==> config.mk <==
export PLATFORM = ihp-sg13g2
export DESIGN_NAME = bcd_display_scanner
export DESIGN_NICKNAME = d
export VERILOG_FILES = /design/src/rtl/bcd_display_scanner.sv
export SDC_FILE = /design/constraint.sdc
export NUM_CORES = 1
export LEC_CHECK = 0
export BUFFER_PORTS_ARGS = -buffer_cell sg13g2_buf_1
export CORE_ASPECT_RATIO = 0.7
export CORE_MARGIN = 24
export CORE_UTILIZATION = 58
export DETAILED_ROUTE_END_ITERATION = 8
export PLACE_DENSITY = 0.81
export SKIP_CTS_REPAIR_TIMING = 1
export SYNTH_ARGS = -nofsm -noshare
export SYNTH_HDL_FRONTEND = slang
export SYNTH_SLANG_ARGS = --single-unit
==> constraint.sdc <==
create_clock -name clk -period 2 [get_ports clk]
set_input_delay 0.4 -clock clk [delete_from_list [all_inputs] [get_ports clk]]
set_output_delay 0.4 -clock clk [all_outputs]
set_load 0.01 [all_outputs]
==> src/rtl/bcd_display_scanner.sv <==
// Time-multiplexed BCD 7-segment scanner with frame-aligned double buffering.
// Optional macro LEADING_ZERO_BLANK_EN suppresses leading zero digits (digit 0 always shown).
module bcd_display_scanner #(
  parameter int NUM_DIGITS  = 4,
  parameter int REFRESH_DIV = 100000,
  parameter int ACTIVE_LOW  = 1
) (
  input  logic                    clk,
  input  logic                    reset,
  input  logic [4*NUM_DIGITS-1:0] bcd_in,
  input  logic                    load,
  output logic [6:0]              seg,
  output logic [NUM_DIGITS-1:0]   an,
  output logic                    load_pending
);
  localparam int IDX_W = (NUM_DIGITS > 1) ? $clog2(NUM_DIGITS) : 1;
  localparam int PS_W  = (REFRESH_DIV > 1) ? $clog2(REFRESH_DIV) : 1;
  localparam logic [IDX_W-1:0] LAST_IDX = IDX_W'(NUM_DIGITS - 1);
  localparam logic [PS_W-1:0]  LAST_PS  = PS_W'(REFRESH_DIV - 1);
  localparam logic INV = (ACTIVE_LOW != 0);

  typedef enum logic {BLANK, DRIVE} state_t;

  state_t                  state, state_nxt;
  logic [IDX_W-1:0]        idx, idx_nxt;
  logic [PS_W-1:0]         ps, ps_nxt;
  logic [4*NUM_DIGITS-1:0] pending, shadow;
  logic                    slot_end, commit, suppress;
  logic [3:0]              digit;
  logic [6:0]              seg_hi;
  logic [NUM_DIGITS-1:0]   an_hi;

  function automatic logic [6:0] decode(input logic [3:0] d);
    case (d)
      4'd0:    decode = 7'b0111111;
      4'd1:    decode = 7'b0000110;
      4'd2:    decode = 7'b1011011;
      4'd3:    decode = 7'b1001111;
      4'd4:    decode = 7'b1100110;
      4'd5:    decode = 7'b1101101;
      4'd6:    decode = 7'b1111101;
      4'd7:    decode = 7'b0000111;
      4'd8:    decode = 7'b1111111;
      4'd9:    decode = 7'b1101111;
      default: decode = 7'b1000000;
    endcase
  endfunction

  always_comb begin
    state_nxt = state;
    idx_nxt   = idx;
    ps_nxt    = ps;
    slot_end  = (state == DRIVE) && (ps == LAST_PS);
    commit    = slot_end && (idx == LAST_IDX);
    case (state)
      BLANK: begin
        state_nxt = DRIVE;
        ps_nxt    = '0;
      end
      DRIVE: begin
        if (slot_end) begin
          ps_nxt    = '0;
          idx_nxt   = (idx == LAST_IDX) ? '0 : idx + 1'b1;
          state_nxt = BLANK;
        end else begin
          ps_nxt = ps + 1'b1;
        end
      end
      default: state_nxt = BLANK;
    endcase
  end

  // Outputs are computed for the upcoming cycle so the registered pins line up with state.
  always_comb begin
    digit    = '0;
    an_hi    = '0;
    suppress = 1'b0;
    for (int i = 0; i < NUM_DIGITS; i++) begin
      if (idx_nxt == IDX_W'(i)) digit = shadow[4*i +: 4];
      an_hi[i] = (state_nxt == DRIVE) && (idx_nxt == IDX_W'(i));
    end
`ifdef LEADING_ZERO_BLANK_EN
    begin
      logic zero_run;
      zero_run = 1'b1;
      for (int i = NUM_DIGITS - 1; i > 0; i--) begin
        zero_run = zero_run && (shadow[4*i +: 4] == 4'd0);
        if (idx_nxt == IDX_W'(i)) suppress = zero_run;
      end
    end
`endif
    seg_hi = (state_nxt == DRIVE) ? decode(digit) : 7'b0;
    if (suppress) begin
      an_hi  = '0;
      seg_hi = '0;
    end
  end

  always_ff @(posedge clk) begin
    if (reset) begin
      state        <= BLANK;
      idx          <= '0;
      ps           <= '0;
      pending      <= '0;
      shadow       <= '0;
      load_pending <= 1'b0;
      seg          <= {7{INV}};
      an           <= {NUM_DIGITS{INV}};
    end else begin
      state <= state_nxt;
      idx   <= idx_nxt;
      ps    <= ps_nxt;
      seg   <= seg_hi ^ {7{INV}};
      an    <= an_hi ^ {NUM_DIGITS{INV}};
      if (commit) begin
        // A load landing on the wrap edge bypasses the pending buffer.
        if (load) begin
          shadow  <= bcd_in;
          pending <= bcd_in;
        end else if (load_pending) begin
          shadow <= pending;
        end
        load_pending <= 1'b0;
      end else if (load) begin
        pending      <= bcd_in;
        load_pending <= 1'b1;
      end
    end
  end
endmodule

==> flow_summary_export.csv, run 1 <==
group,metric,value,unit
clocking,cts_buffer_depth,2,
finish,fillers,445,
critical_path,crit_fanout,8,
route,metal3_length,3920,µm
global_routing,grt_max_degree,17,
route,num_vias,2194,
power_and_ir_drop,power_frac_clock,33.8,%
yosys,synth_area_per_cell,18.3,µm²
floorplanning,pin_count,31,
route,highest_layer,"Metal4",
global_routing,overflow,0,
power_and_ir_drop,intPower,2.39,mW
floorplanning,die-width,166,µm
flow_run,drv_cap,0,
finish,nNetsFinal,450,
place,gp_congestion,0.489,
critical_path,path_buf_inv,3,
yosys,synth_simple_gate_area_share,23.5,%
power_and_ir_drop,p_comb_share,3.2,%
clocking,numCtsBuffers,17,
power_and_ir_drop,power.total,2.78,mW
route,wl_metal4,132,µm
critical_path,startpoint,"ps[0]$_SDFF_PP0_",
power_and_ir_drop,power_density,415,nW/µm²
sta,drv_fanout,1,
floorplanning,placementRows,21,
sta,drv_slew,0,
clocking,cts_tree,"done",
yosys,yosysWarnings,1,
yosys,netlist_area,5620,µm²
sta,skew,0.00849,ns
floorplanning,taps,0,
sta,finalCritPeriodShare,94.7,%
run_status,status,"finished with violations",
critical_path,worstSetupEndpointType,"register",
global_routing,grt_pass1_wl,14300,µm
yosys,synthXorXnorAreaFrac,4.65,%
route,drtAntennaViolNets,0,
route,first_iter_violations,77,
route,routed_via_density,5.11,
floorplanning,coreArea,9340,µm²
global_routing,grt_pass1_vias,2435,
clocking,root_buffer,"buf_4",
route,dr.pass1.iters,4,
run_status,violations,"max-fanout violations",
sta,slew_headroom,88.7,%
yosys,ys_seq_area_share,55.8,%
min_path,min-delay-start,"reset",
finish,regArea,3140,µm²
floorplanning,initial_core_util,60.2,%
power_and_ir_drop,leakage,196,nW
route,drc,0,
finish,area_growth,19.4,%
floorplanning,floorplan.die_area,21600,µm²
finish,layout-drive-gt1-share,7.69,%
finish,n_antenna_cell,0,
critical_path,startpoint_type,"register",
power_and_ir_drop,p_sw,395,µW
route,wire_per_inst,19.8,µm
critical_path,cpMostUsedCell,"buf_1",
clocking,clk_latency,0.33,ns
yosys,synthCells,307,
critical_path,crit_type,"reg -> reg",
critical_path,cp_data_required_time,2.21,ns
sta,rsz0062_at_grt,"true",
finish,final_cell_mix,"dfrbpq_1, tiehi, nor2_1",
sta,hold_viol,0,
critical_path,slowest_delay,0.23,ns
yosys,synth_mux_area_share,7.88,%
clocking,htree_levels,4,
sta,min_period,1.89,ns
power_and_ir_drop,vdd_drop_max,0.00437,V
place,port_buffers,30,
place,dp_hpwl,6670,µm
clocking,clock_sinks,64,
sta,setup_viol,0,
floorplanning,chipHeight,130,µm
route,wl,8510,µm
critical_path,arrival,2.10,ns
yosys,synth_cell_type_count,34,
sta,max_freq,0.528,GHz
route,drt-metal2-wl,4450,µm
critical_path,path_cells,"and4_2 > nand2_2 > nor3_2 > buf_1 > buf_1 > nand3b_1 > nand3_1 > buf_1 > or2_2 > a21oi_1 > o21ai_1",
place,place_ws,0.0672,ns
power_and_ir_drop,netSwitchingFraction,14.2,%
finish,multi_input_comb_area,2240,µm²
yosys,synth_comb_area_leader,"simple AND/OR/NAND/NOR gates",
critical_path,r2r_start,"ps[0]$_SDFF_PP0_",
global_routing,antenna_found_initial,0,
critical_path,path_delay_family,"simple AND/OR/NAND/NOR gates",
yosys,postSynthRegisterBits,64,
critical_path,slowest_stage,"dfrbpq_1",
sta,tightest_slew,0.284,ns
yosys,synth_compound_area_share,3.81,%
sta,setup_ws,0.106,ns
min_path,hp-class,"in -> reg",
global_routing,grt_usage,5.71,%
power_and_ir_drop,power_frac_seq,63.0,%
clocking,clkTransAtPathRegs,0.03,ns
-- state kept, by name (all words and copies together) (netlist names) --
| signal | flops |
|---|---|
| idx | 2 |
| pending | 16 |
| shadow | 16 |
| state | 1 |
| an | 4 |
| seg | 7 |
| load_pending | 1 |
| ps | 17 |
-- power by group through the flow --
stage	logic [mW]	clock network (mW)	registers, mW
3_3_place_gp	0.0853	0	1.77
6_report	0.0882	0.942	1.75
5_1_grt	0.101	1.00	1.75
3_5_place_dp	0.0870	0	1.77
2_1_floorplan	0.0614	0	1.77
4_1_cts	0.0875	0.955	1.75
-- metal layers --
layer / GRT usage (%) / vias up
Metal3: 9.64 / 25
Metal2: 13.6 / 924
Metal4: 0 / 0
Metal5: 0 / -
Metal1: - / 1245
-- logic make-up (layout without fill, tap and decap cells) --
logic type | count (synthesis) | after routing
flops | 64 | 64
simple gates | 154 | 154
other cells | 1 | 64
mux | 24 | 24
compound gates | 21 | 21
xor+xnor | 18 | 18
buf+inv | 25 | 84
-- final cells by class --
class	count	area share [%]
Inverter	7	0.568
Clock buffer	17	5.84
Sequential cell	64	46.7
Timing Repair Buffer	60	6.57
Multi-Input combinational cell	217	33.4
Tie cell	64	6.92
-- through the flow --
stage                     instances  TNS [ns]  util, %  instance area, µm²  hold WS (ns)
after global routing            429   -0.0477     71.9                6710         0.315
final                           429         0     71.9                6710         0.311
after floorplan                 370         0        -                6080         0.281
after CTS                       425         0     71.5                6680         0.314
after detailed placement        408         0     67.3                6280         0.306
after global placement          408         0     67.3                6280         0.297
-- Yosys cell counts --
| master | instances | area, µm² |
|---|---|---|
| nand4_1 | 4 | 43.5 |
| and3_1 | 1 | 12.7 |
| buf_1 | 8 | 58.1 |
| or2_2 | 1 | 10.9 |
| and4_2 | 1 | 16.3 |
| buf_2 | 4 | 36.3 |
| or4_1 | 1 | 14.5 |
| nor2_2 | 2 | 21.8 |
| mux2_1 | 20 | 363 |
| dfrbpq_1 | 64 | 3140 |
| nor2b_2 | 1 | 12.7 |
| nor2b_1 | 24 | 218 |
| or3_2 | 1 | 14.5 |
| nand3_1 | 4 | 36.3 |
| nand2_1 | 16 | 116 |
| or3_1 | 1 | 12.7 |
| nor2_1 | 61 | 443 |
| inv_1 | 7 | 38.1 |
| a21oi_1 | 8 | 72.6 |
| nand2_2 | 2 | 21.8 |
| and2_1 | 5 | 45.4 |
| xnor2_1 | 8 | 116 |
| nand3b_1 | 3 | 38.1 |
| buf_4 | 4 | 58.1 |
| xor2_1 | 10 | 145 |
| buf_8 | 2 | 47.2 |
| nand2b_1 | 6 | 54.4 |
| mux2_2 | 4 | 79.8 |
| tiehi | 1 | 7.26 |
| o21ai_1 | 6 | 54.4 |
| a22oi_1 | 4 | 43.4 |
| nor3_1 | 19 | 172 |
| a221oi_1 | 3 | 43.5 |
| nor3_2 | 1 | 16.3 |
-- final timing paths --
kind | endpoint | slack (ns) | cells after the start
hold reg to reg | shadow[5]$_SDFFE_PP0P_ | 0.32 | 2
hold / removal | idx[0]$_SDFF_PP0_ | 0.31 | 2
setup reg to reg | seg[0]$_SDFF_PP1_ | 0.11 | 11
setup / recovery | seg[0]$_SDFF_PP1_ | 0.11 | 11
No activity file was read; power rests on OpenSTA's default activity.
==> run 2: changes to the inputs <==
--- a/config.mk
+++ b/config.mk
@@ -6,11 +6,13 @@
 export NUM_CORES = 1
 export LEC_CHECK = 0
 export BUFFER_PORTS_ARGS = -buffer_cell sg13g2_buf_1
+export CELL_PAD_IN_SITES_DETAIL_PLACEMENT = 0
+export CELL_PAD_IN_SITES_GLOBAL_PLACEMENT = 1
 export CORE_ASPECT_RATIO = 0.7
 export CORE_MARGIN = 24
-export CORE_UTILIZATION = 58
+export CORE_UTILIZATION = 48
 export DETAILED_ROUTE_END_ITERATION = 8
-export PLACE_DENSITY = 0.81
+export PLACE_DENSITY_LB_ADDON = 0.1
 export SKIP_CTS_REPAIR_TIMING = 1
 export SYNTH_ARGS = -nofsm -noshare
 export SYNTH_HDL_FRONTEND = slang
==> flow_summary_export.csv, run 2 (synthesized netlist as in run 1, its figures left out) <==
group,metric,value,unit
run_status,status,"finished with violations",
run_status,violations,"max-fanout violations",
route,drc,0,
finish,n_antenna_cell,0,
critical_path,startpoint_type,"register",
finish,area_growth,19.5,%
critical_path,path_cells,"and4_2 > nand2_2 > nor3_2 > buf_1 > xor2_1 > a221oi_1 > buf_1 > nand2b_1 > a21oi_1 > or3_1",
sta,slew_headroom,90.6,%
place,place_ws,0.113,ns
route,first_iter_violations,65,
sta,setup_ws,0.203,ns
sta,fin_setup_tns,0,ns
global_routing,antenna_found_initial,0,
route,drtAntennaViolNets,0,
sta,min_period,1.80,ns
floorplanning,floorplan.die_area,24600,µm²
route,wire_per_inst,19.3,µm
finish,largest_register_ff_count,17,
critical_path,path_buf_inv,2,
route,dr.pass1.iters,4,
route,num_vias,2232,
clocking,htree_levels,4,
finish,layout-drive-gt1-share,7.44,%
critical_path,slowest_delay,0.23,ns
sta,hold_slack,0.317,ns
min_path,hp-class,"reg -> reg",
critical_path,worstSetupEndpointType,"register",
sta,finalCritPeriodShare,89.9,%
sta,drv_fanout,1,
place,dp_hpwl,6480,µm
sta,skew,0.00536,ns
clocking,clk_latency,0.33,ns
finish,regMostFlops,"ps",
floorplanning,die-width,177,µm
global_routing,overflow,0,
floorplanning,initial_core_util,50.1,%
critical_path,crit_type,"reg -> reg",
power_and_ir_drop,leakage,309,nW
critical_path,crit_fanout,8,
clocking,root_buffer,"buf_4",
sta,drv_slew,0,
power_and_ir_drop,power_density,415,nW/µm²
global_routing,grt_usage,5.09,%
global_routing,grt_pass1_vias,2500,
place,port_buffers,30,
clocking,clock_sinks,64,
flow_run,drv_cap,0,
critical_path,path_delay_family,"simple AND/OR/NAND/NOR gates",
sta,rsz0062_at_grt,"false",
sta,tightest_slew,0.237,ns
critical_path,cpMostUsedCell,"buf_1",
sta,hold_viol,0,
finish,final_cell_mix,"dfrbpq_1, tiehi, nor2_1",
route,wl,8300,µm
place,gp_congestion,0.486,
sta,max_freq,0.556,GHz
global_routing,grt_max_degree,17,
critical_path,arrival,2.01,ns
route,routed_via_density,5.19,
global_routing,grt_pass1_wl,14300,µm
finish,reg_top3,"ps (17), pending (16), shadow (16)",
critical_path,cp_data_required_time,2.21,ns
clocking,cts_buffer_depth,2,
finish,fillers,618,
floorplanning,placementRows,23,
power_and_ir_drop,vdd_drop_max,0.00349,V
clocking,cts_tree,"done",
floorplanning,pin_count,31,
clocking,numCtsBuffers,17,
clocking,clkTransAtPathRegs,0.03,ns
critical_path,slowest_stage,"dfrbpq_1",
floorplanning,chipHeight,139,µm
finish,nNetsFinal,451,
sta,setup_viol,0,
floorplanning,coreArea,11200,µm²
floorplanning,taps,0,
## run 2: cell type report
| class | count | area [µm²] | area share (%) |
|---|---|---|---|
| Sequential cell | 64 | 3140 | 46.7 |
| Multi-Input combinational cell | 217 | 2240 | 33.3 |
| Tie cell | 64 | 464 | 6.92 |
| Timing Repair Buffer | 61 | 446 | 6.65 |
| Clock buffer | 17 | 392 | 5.84 |
| Inverter | 7 | 38.1 | 0.567 |
## run 2: where the power goes
part / internal, mW / switching [mW]
combinational: 0.0399 / 0.0475
clock: 0.601 / 0.345
sequential: 1.75 / 0.00571
total: 2.39 / 0.398
## run 2: metal layers
metal,track usage [%],wire length [µm],vias up
Metal1,-,-,1254
Metal2,11.4,4130,964
Metal3,9.14,4100,14
Metal4,0,68,0
Metal5,0,0,-
## run 2: tightest hold or removal path: stages, from the launching register on
cell and delay [ns]:
dfrbpq_1 0.18, nor2_1 0.06, nor3_1 0.04
## run 2: stage by stage
step	instance area [µm²]	power, mW	utilization (%)	cells
6_report	6720	2.79	59.8	430
5_1_grt	6720	2.88	59.8	430
4_1_cts	6680	2.81	59.5	426
3_5_place_dp	6290	1.86	56.0	409
3_3_place_gp	6290	1.85	56.0	409
2_1_floorplan	6080	1.83	-	370
## run 2: final timing paths
path                                          endpoint  slack, ns                   start  cells past startpoint
worst min register to register  shadow[7]$_SDFFE_PP0P_       0.32  shadow[7]$_SDFFE_PP0P_                      2
worst max-delay path                 seg[3]$_SDFF_PP1_       0.20        ps[0]$_SDFF_PP0_                     10
worst min-delay path            shadow[7]$_SDFFE_PP0P_       0.32  shadow[7]$_SDFFE_PP0P_                      2
worst max register to register       seg[3]$_SDFF_PP1_       0.20        ps[0]$_SDFF_PP0_                     10
==> run 3: changes to the inputs <==
--- a/config.mk
+++ b/config.mk
@@ -12,7 +12,7 @@
 export CORE_MARGIN = 24
 export CORE_UTILIZATION = 48
 export DETAILED_ROUTE_END_ITERATION = 8
-export PLACE_DENSITY_LB_ADDON = 0.1
+export PLACE_DENSITY = 0.8
 export SKIP_CTS_REPAIR_TIMING = 1
 export SYNTH_ARGS = -nofsm -noshare
 export SYNTH_HDL_FRONTEND = slang
==> flow_summary_export.csv, run 3 (synthesized netlist as in run 1, its figures left out) <==
group,metric,value,unit
place,dp.cells,408,
global_routing,grt_max_degree,17,
floorplanning,placementRows,23,
min_path,min-delay-start,"reset",
clocking,numCtsBuffers,17,
sta,hold_slack,0.297,ns
finish,nNetsFinal,446,
route,routed_via_density,5.16,
finish,fillers,611,
clocking,clock_sinks,64,
sta,skew,0.00367,ns
critical_path,startpoint_type,"register",
global_routing,grt_pass1_vias,2363,
sta,fin_setup_tns,0,ns
power_and_ir_drop,power_frac_clock,34.1,%
global_routing,grt_usage,4.99,%
route,dr.pass1.iters,5,
critical_path,cp_data_required_time,2.20,ns
route,wl,8360,µm
power_and_ir_drop,netSwitchingFraction,14.4,%
floorplanning,floorplan.die_area,24600,µm²
sta,max_freq,0.547,GHz
clocking,htree_levels,4,
min_path,hp-class,"in -> reg",
power_and_ir_drop,vdd_drop_max,0.00523,V
global_routing,overflow,0,
sta,finalCritPeriodShare,91.3,%
clocking,cts_tree,"done",
route,drtAntennaViolNets,0,
place,dp_hpwl,6540,µm
floorplanning,taps,0,
power_and_ir_drop,power_density,418,nW/µm²
clocking,cts_buffer_depth,2,
place,place_ws,0.179,ns
sta,hold_viol,0,
floorplanning,pin_count,31,
power_and_ir_drop,leakage,312,nW
critical_path,worstSetupEndpointType,"register",
min_path,holdPathStages,2,
sta,min_period,1.83,ns
finish,n_antenna_cell,0,
critical_path,r2r_start,"ps[1]$_SDFF_PP0_",
critical_path,crit_type,"reg -> reg",
power_and_ir_drop,intPower,2.39,mW
run_status,status,"finished with violations",
floorplanning,chipHeight,139,µm
power_and_ir_drop,p_sw,402,µW
place,port_buffers,30,
floorplanning,initial_core_util,50.1,%
critical_path,crit_fanout,7,
global_routing,grt_pass1_wl,13900,µm
sta,tightest_slew,0.429,ns
finish,reg_top3,"ps (17), pending (16), shadow (16)",
finish,area_growth,18.8,%
finish,layout-drive-gt1-share,7.06,%
sta,drv_slew,0,
run_status,violations,"max-fanout violations",
clocking,clkTransAtPathRegs,0.03,ns
route,num_vias,2193,
critical_path,startpoint,"ps[1]$_SDFF_PP0_",
route,wire_per_inst,19.7,µm
route,drc,0,
route,first_iter_violations,94,
sta,slew_headroom,82.9,%
power_and_ir_drop,p_comb_share,3.1,%
global_routing,antenna_found_initial,0,
clocking,root_buffer,"buf_4",
finish,regMostFlops,"ps",
sta,setup_viol,0,
finish,largest_register_ff_count,17,
finish,final_cell_mix,"dfrbpq_1, tiehi, nor2_1",
finish,final_cells,425,
place,gp_congestion,0.491,
sta,drv_fanout,1,
floorplanning,coreArea,11200,µm²
critical_path,r2r_cells,9,
power_and_ir_drop,power_frac_seq,62.8,%
clocking,clk_latency,0.33,ns
floorplanning,die-width,177,µm
flow_run,drv_cap,0,
sta,rsz0062_at_grt,"false",
critical_path,arrival,2.03,ns
sta,setup_ws,0.174,ns
[run 3: changes by cell type in the layout (fill, tap and decap cells not counted)]
cell	delta
buf_1	-3
buf_2	-2
[run 3: area by class of cell]
type	count	area (µm²)	area share [%]
repair buffers	56	406	6.09
inverters	7	38.1	0.571
multi-input cells	217	2240	33.5
flip-flops and latches	64	3140	47.0
clock buffers	17	392	5.87
tie cells	64	464	6.96
[run 3: per-stage QoR]
| step | utilization, % | area (µm²) | power [mW] |
|---|---|---|---|
| 6_report | 59.5 | 6680 | 2.79 |
| 3_3_place_gp | 56.0 | 6280 | 1.85 |
| 3_5_place_dp | 56.0 | 6280 | 1.86 |
| 5_1_grt | 59.5 | 6680 | 2.88 |
| 2_1_floorplan | - | 6080 | 1.83 |
| 4_1_cts | 59.5 | 6680 | 2.82 |
[run 3: worst paths after layout]
path	end	slack, ns
setup / recovery	seg[0]$_SDFF_PP1_	0.17
setup reg to reg	seg[0]$_SDFF_PP1_	0.17
hold reg to reg	ps[0]$_SDFF_PP0_	0.31
hold / removal	idx[0]$_SDFF_PP0_	0.30
[run 3: per-layer routing]
metal / GRT usage, % / routed length (µm) / up-vias / part of all wire (%)
Metal1: - / - / 1237 / -
Metal2: 11.5 / 4170 / 935 / 50
Metal3: 8.71 / 4090 / 21 / 49
Metal4: 0 / 96 / 0 / 1.1
Metal5: 0 / 0 / - / 0
[run 3: power groups by stage]
stage	clock network, mW	registers, mW	logic (mW)
floorplan	0	1.77	0.0614
global placement	0	1.77	0.0866
detailed placement	0	1.77	0.0869
CTS	0.976	1.75	0.0877
global route	1.02	1.75	0.100
finish	0.950	1.75	0.0876
[run 3: critical path, stage by stage, from the launching register on]
cell	delay (ns)
dfrbpq_1	0.21
and4_2	0.23
nand2_2	0.07
nor3_2	0.20
buf_1	0.19
nand2_2	0.06
a221oi_1	0.37
or2_2	0.20
a21oi_1	0.07
o21ai_1	0.10
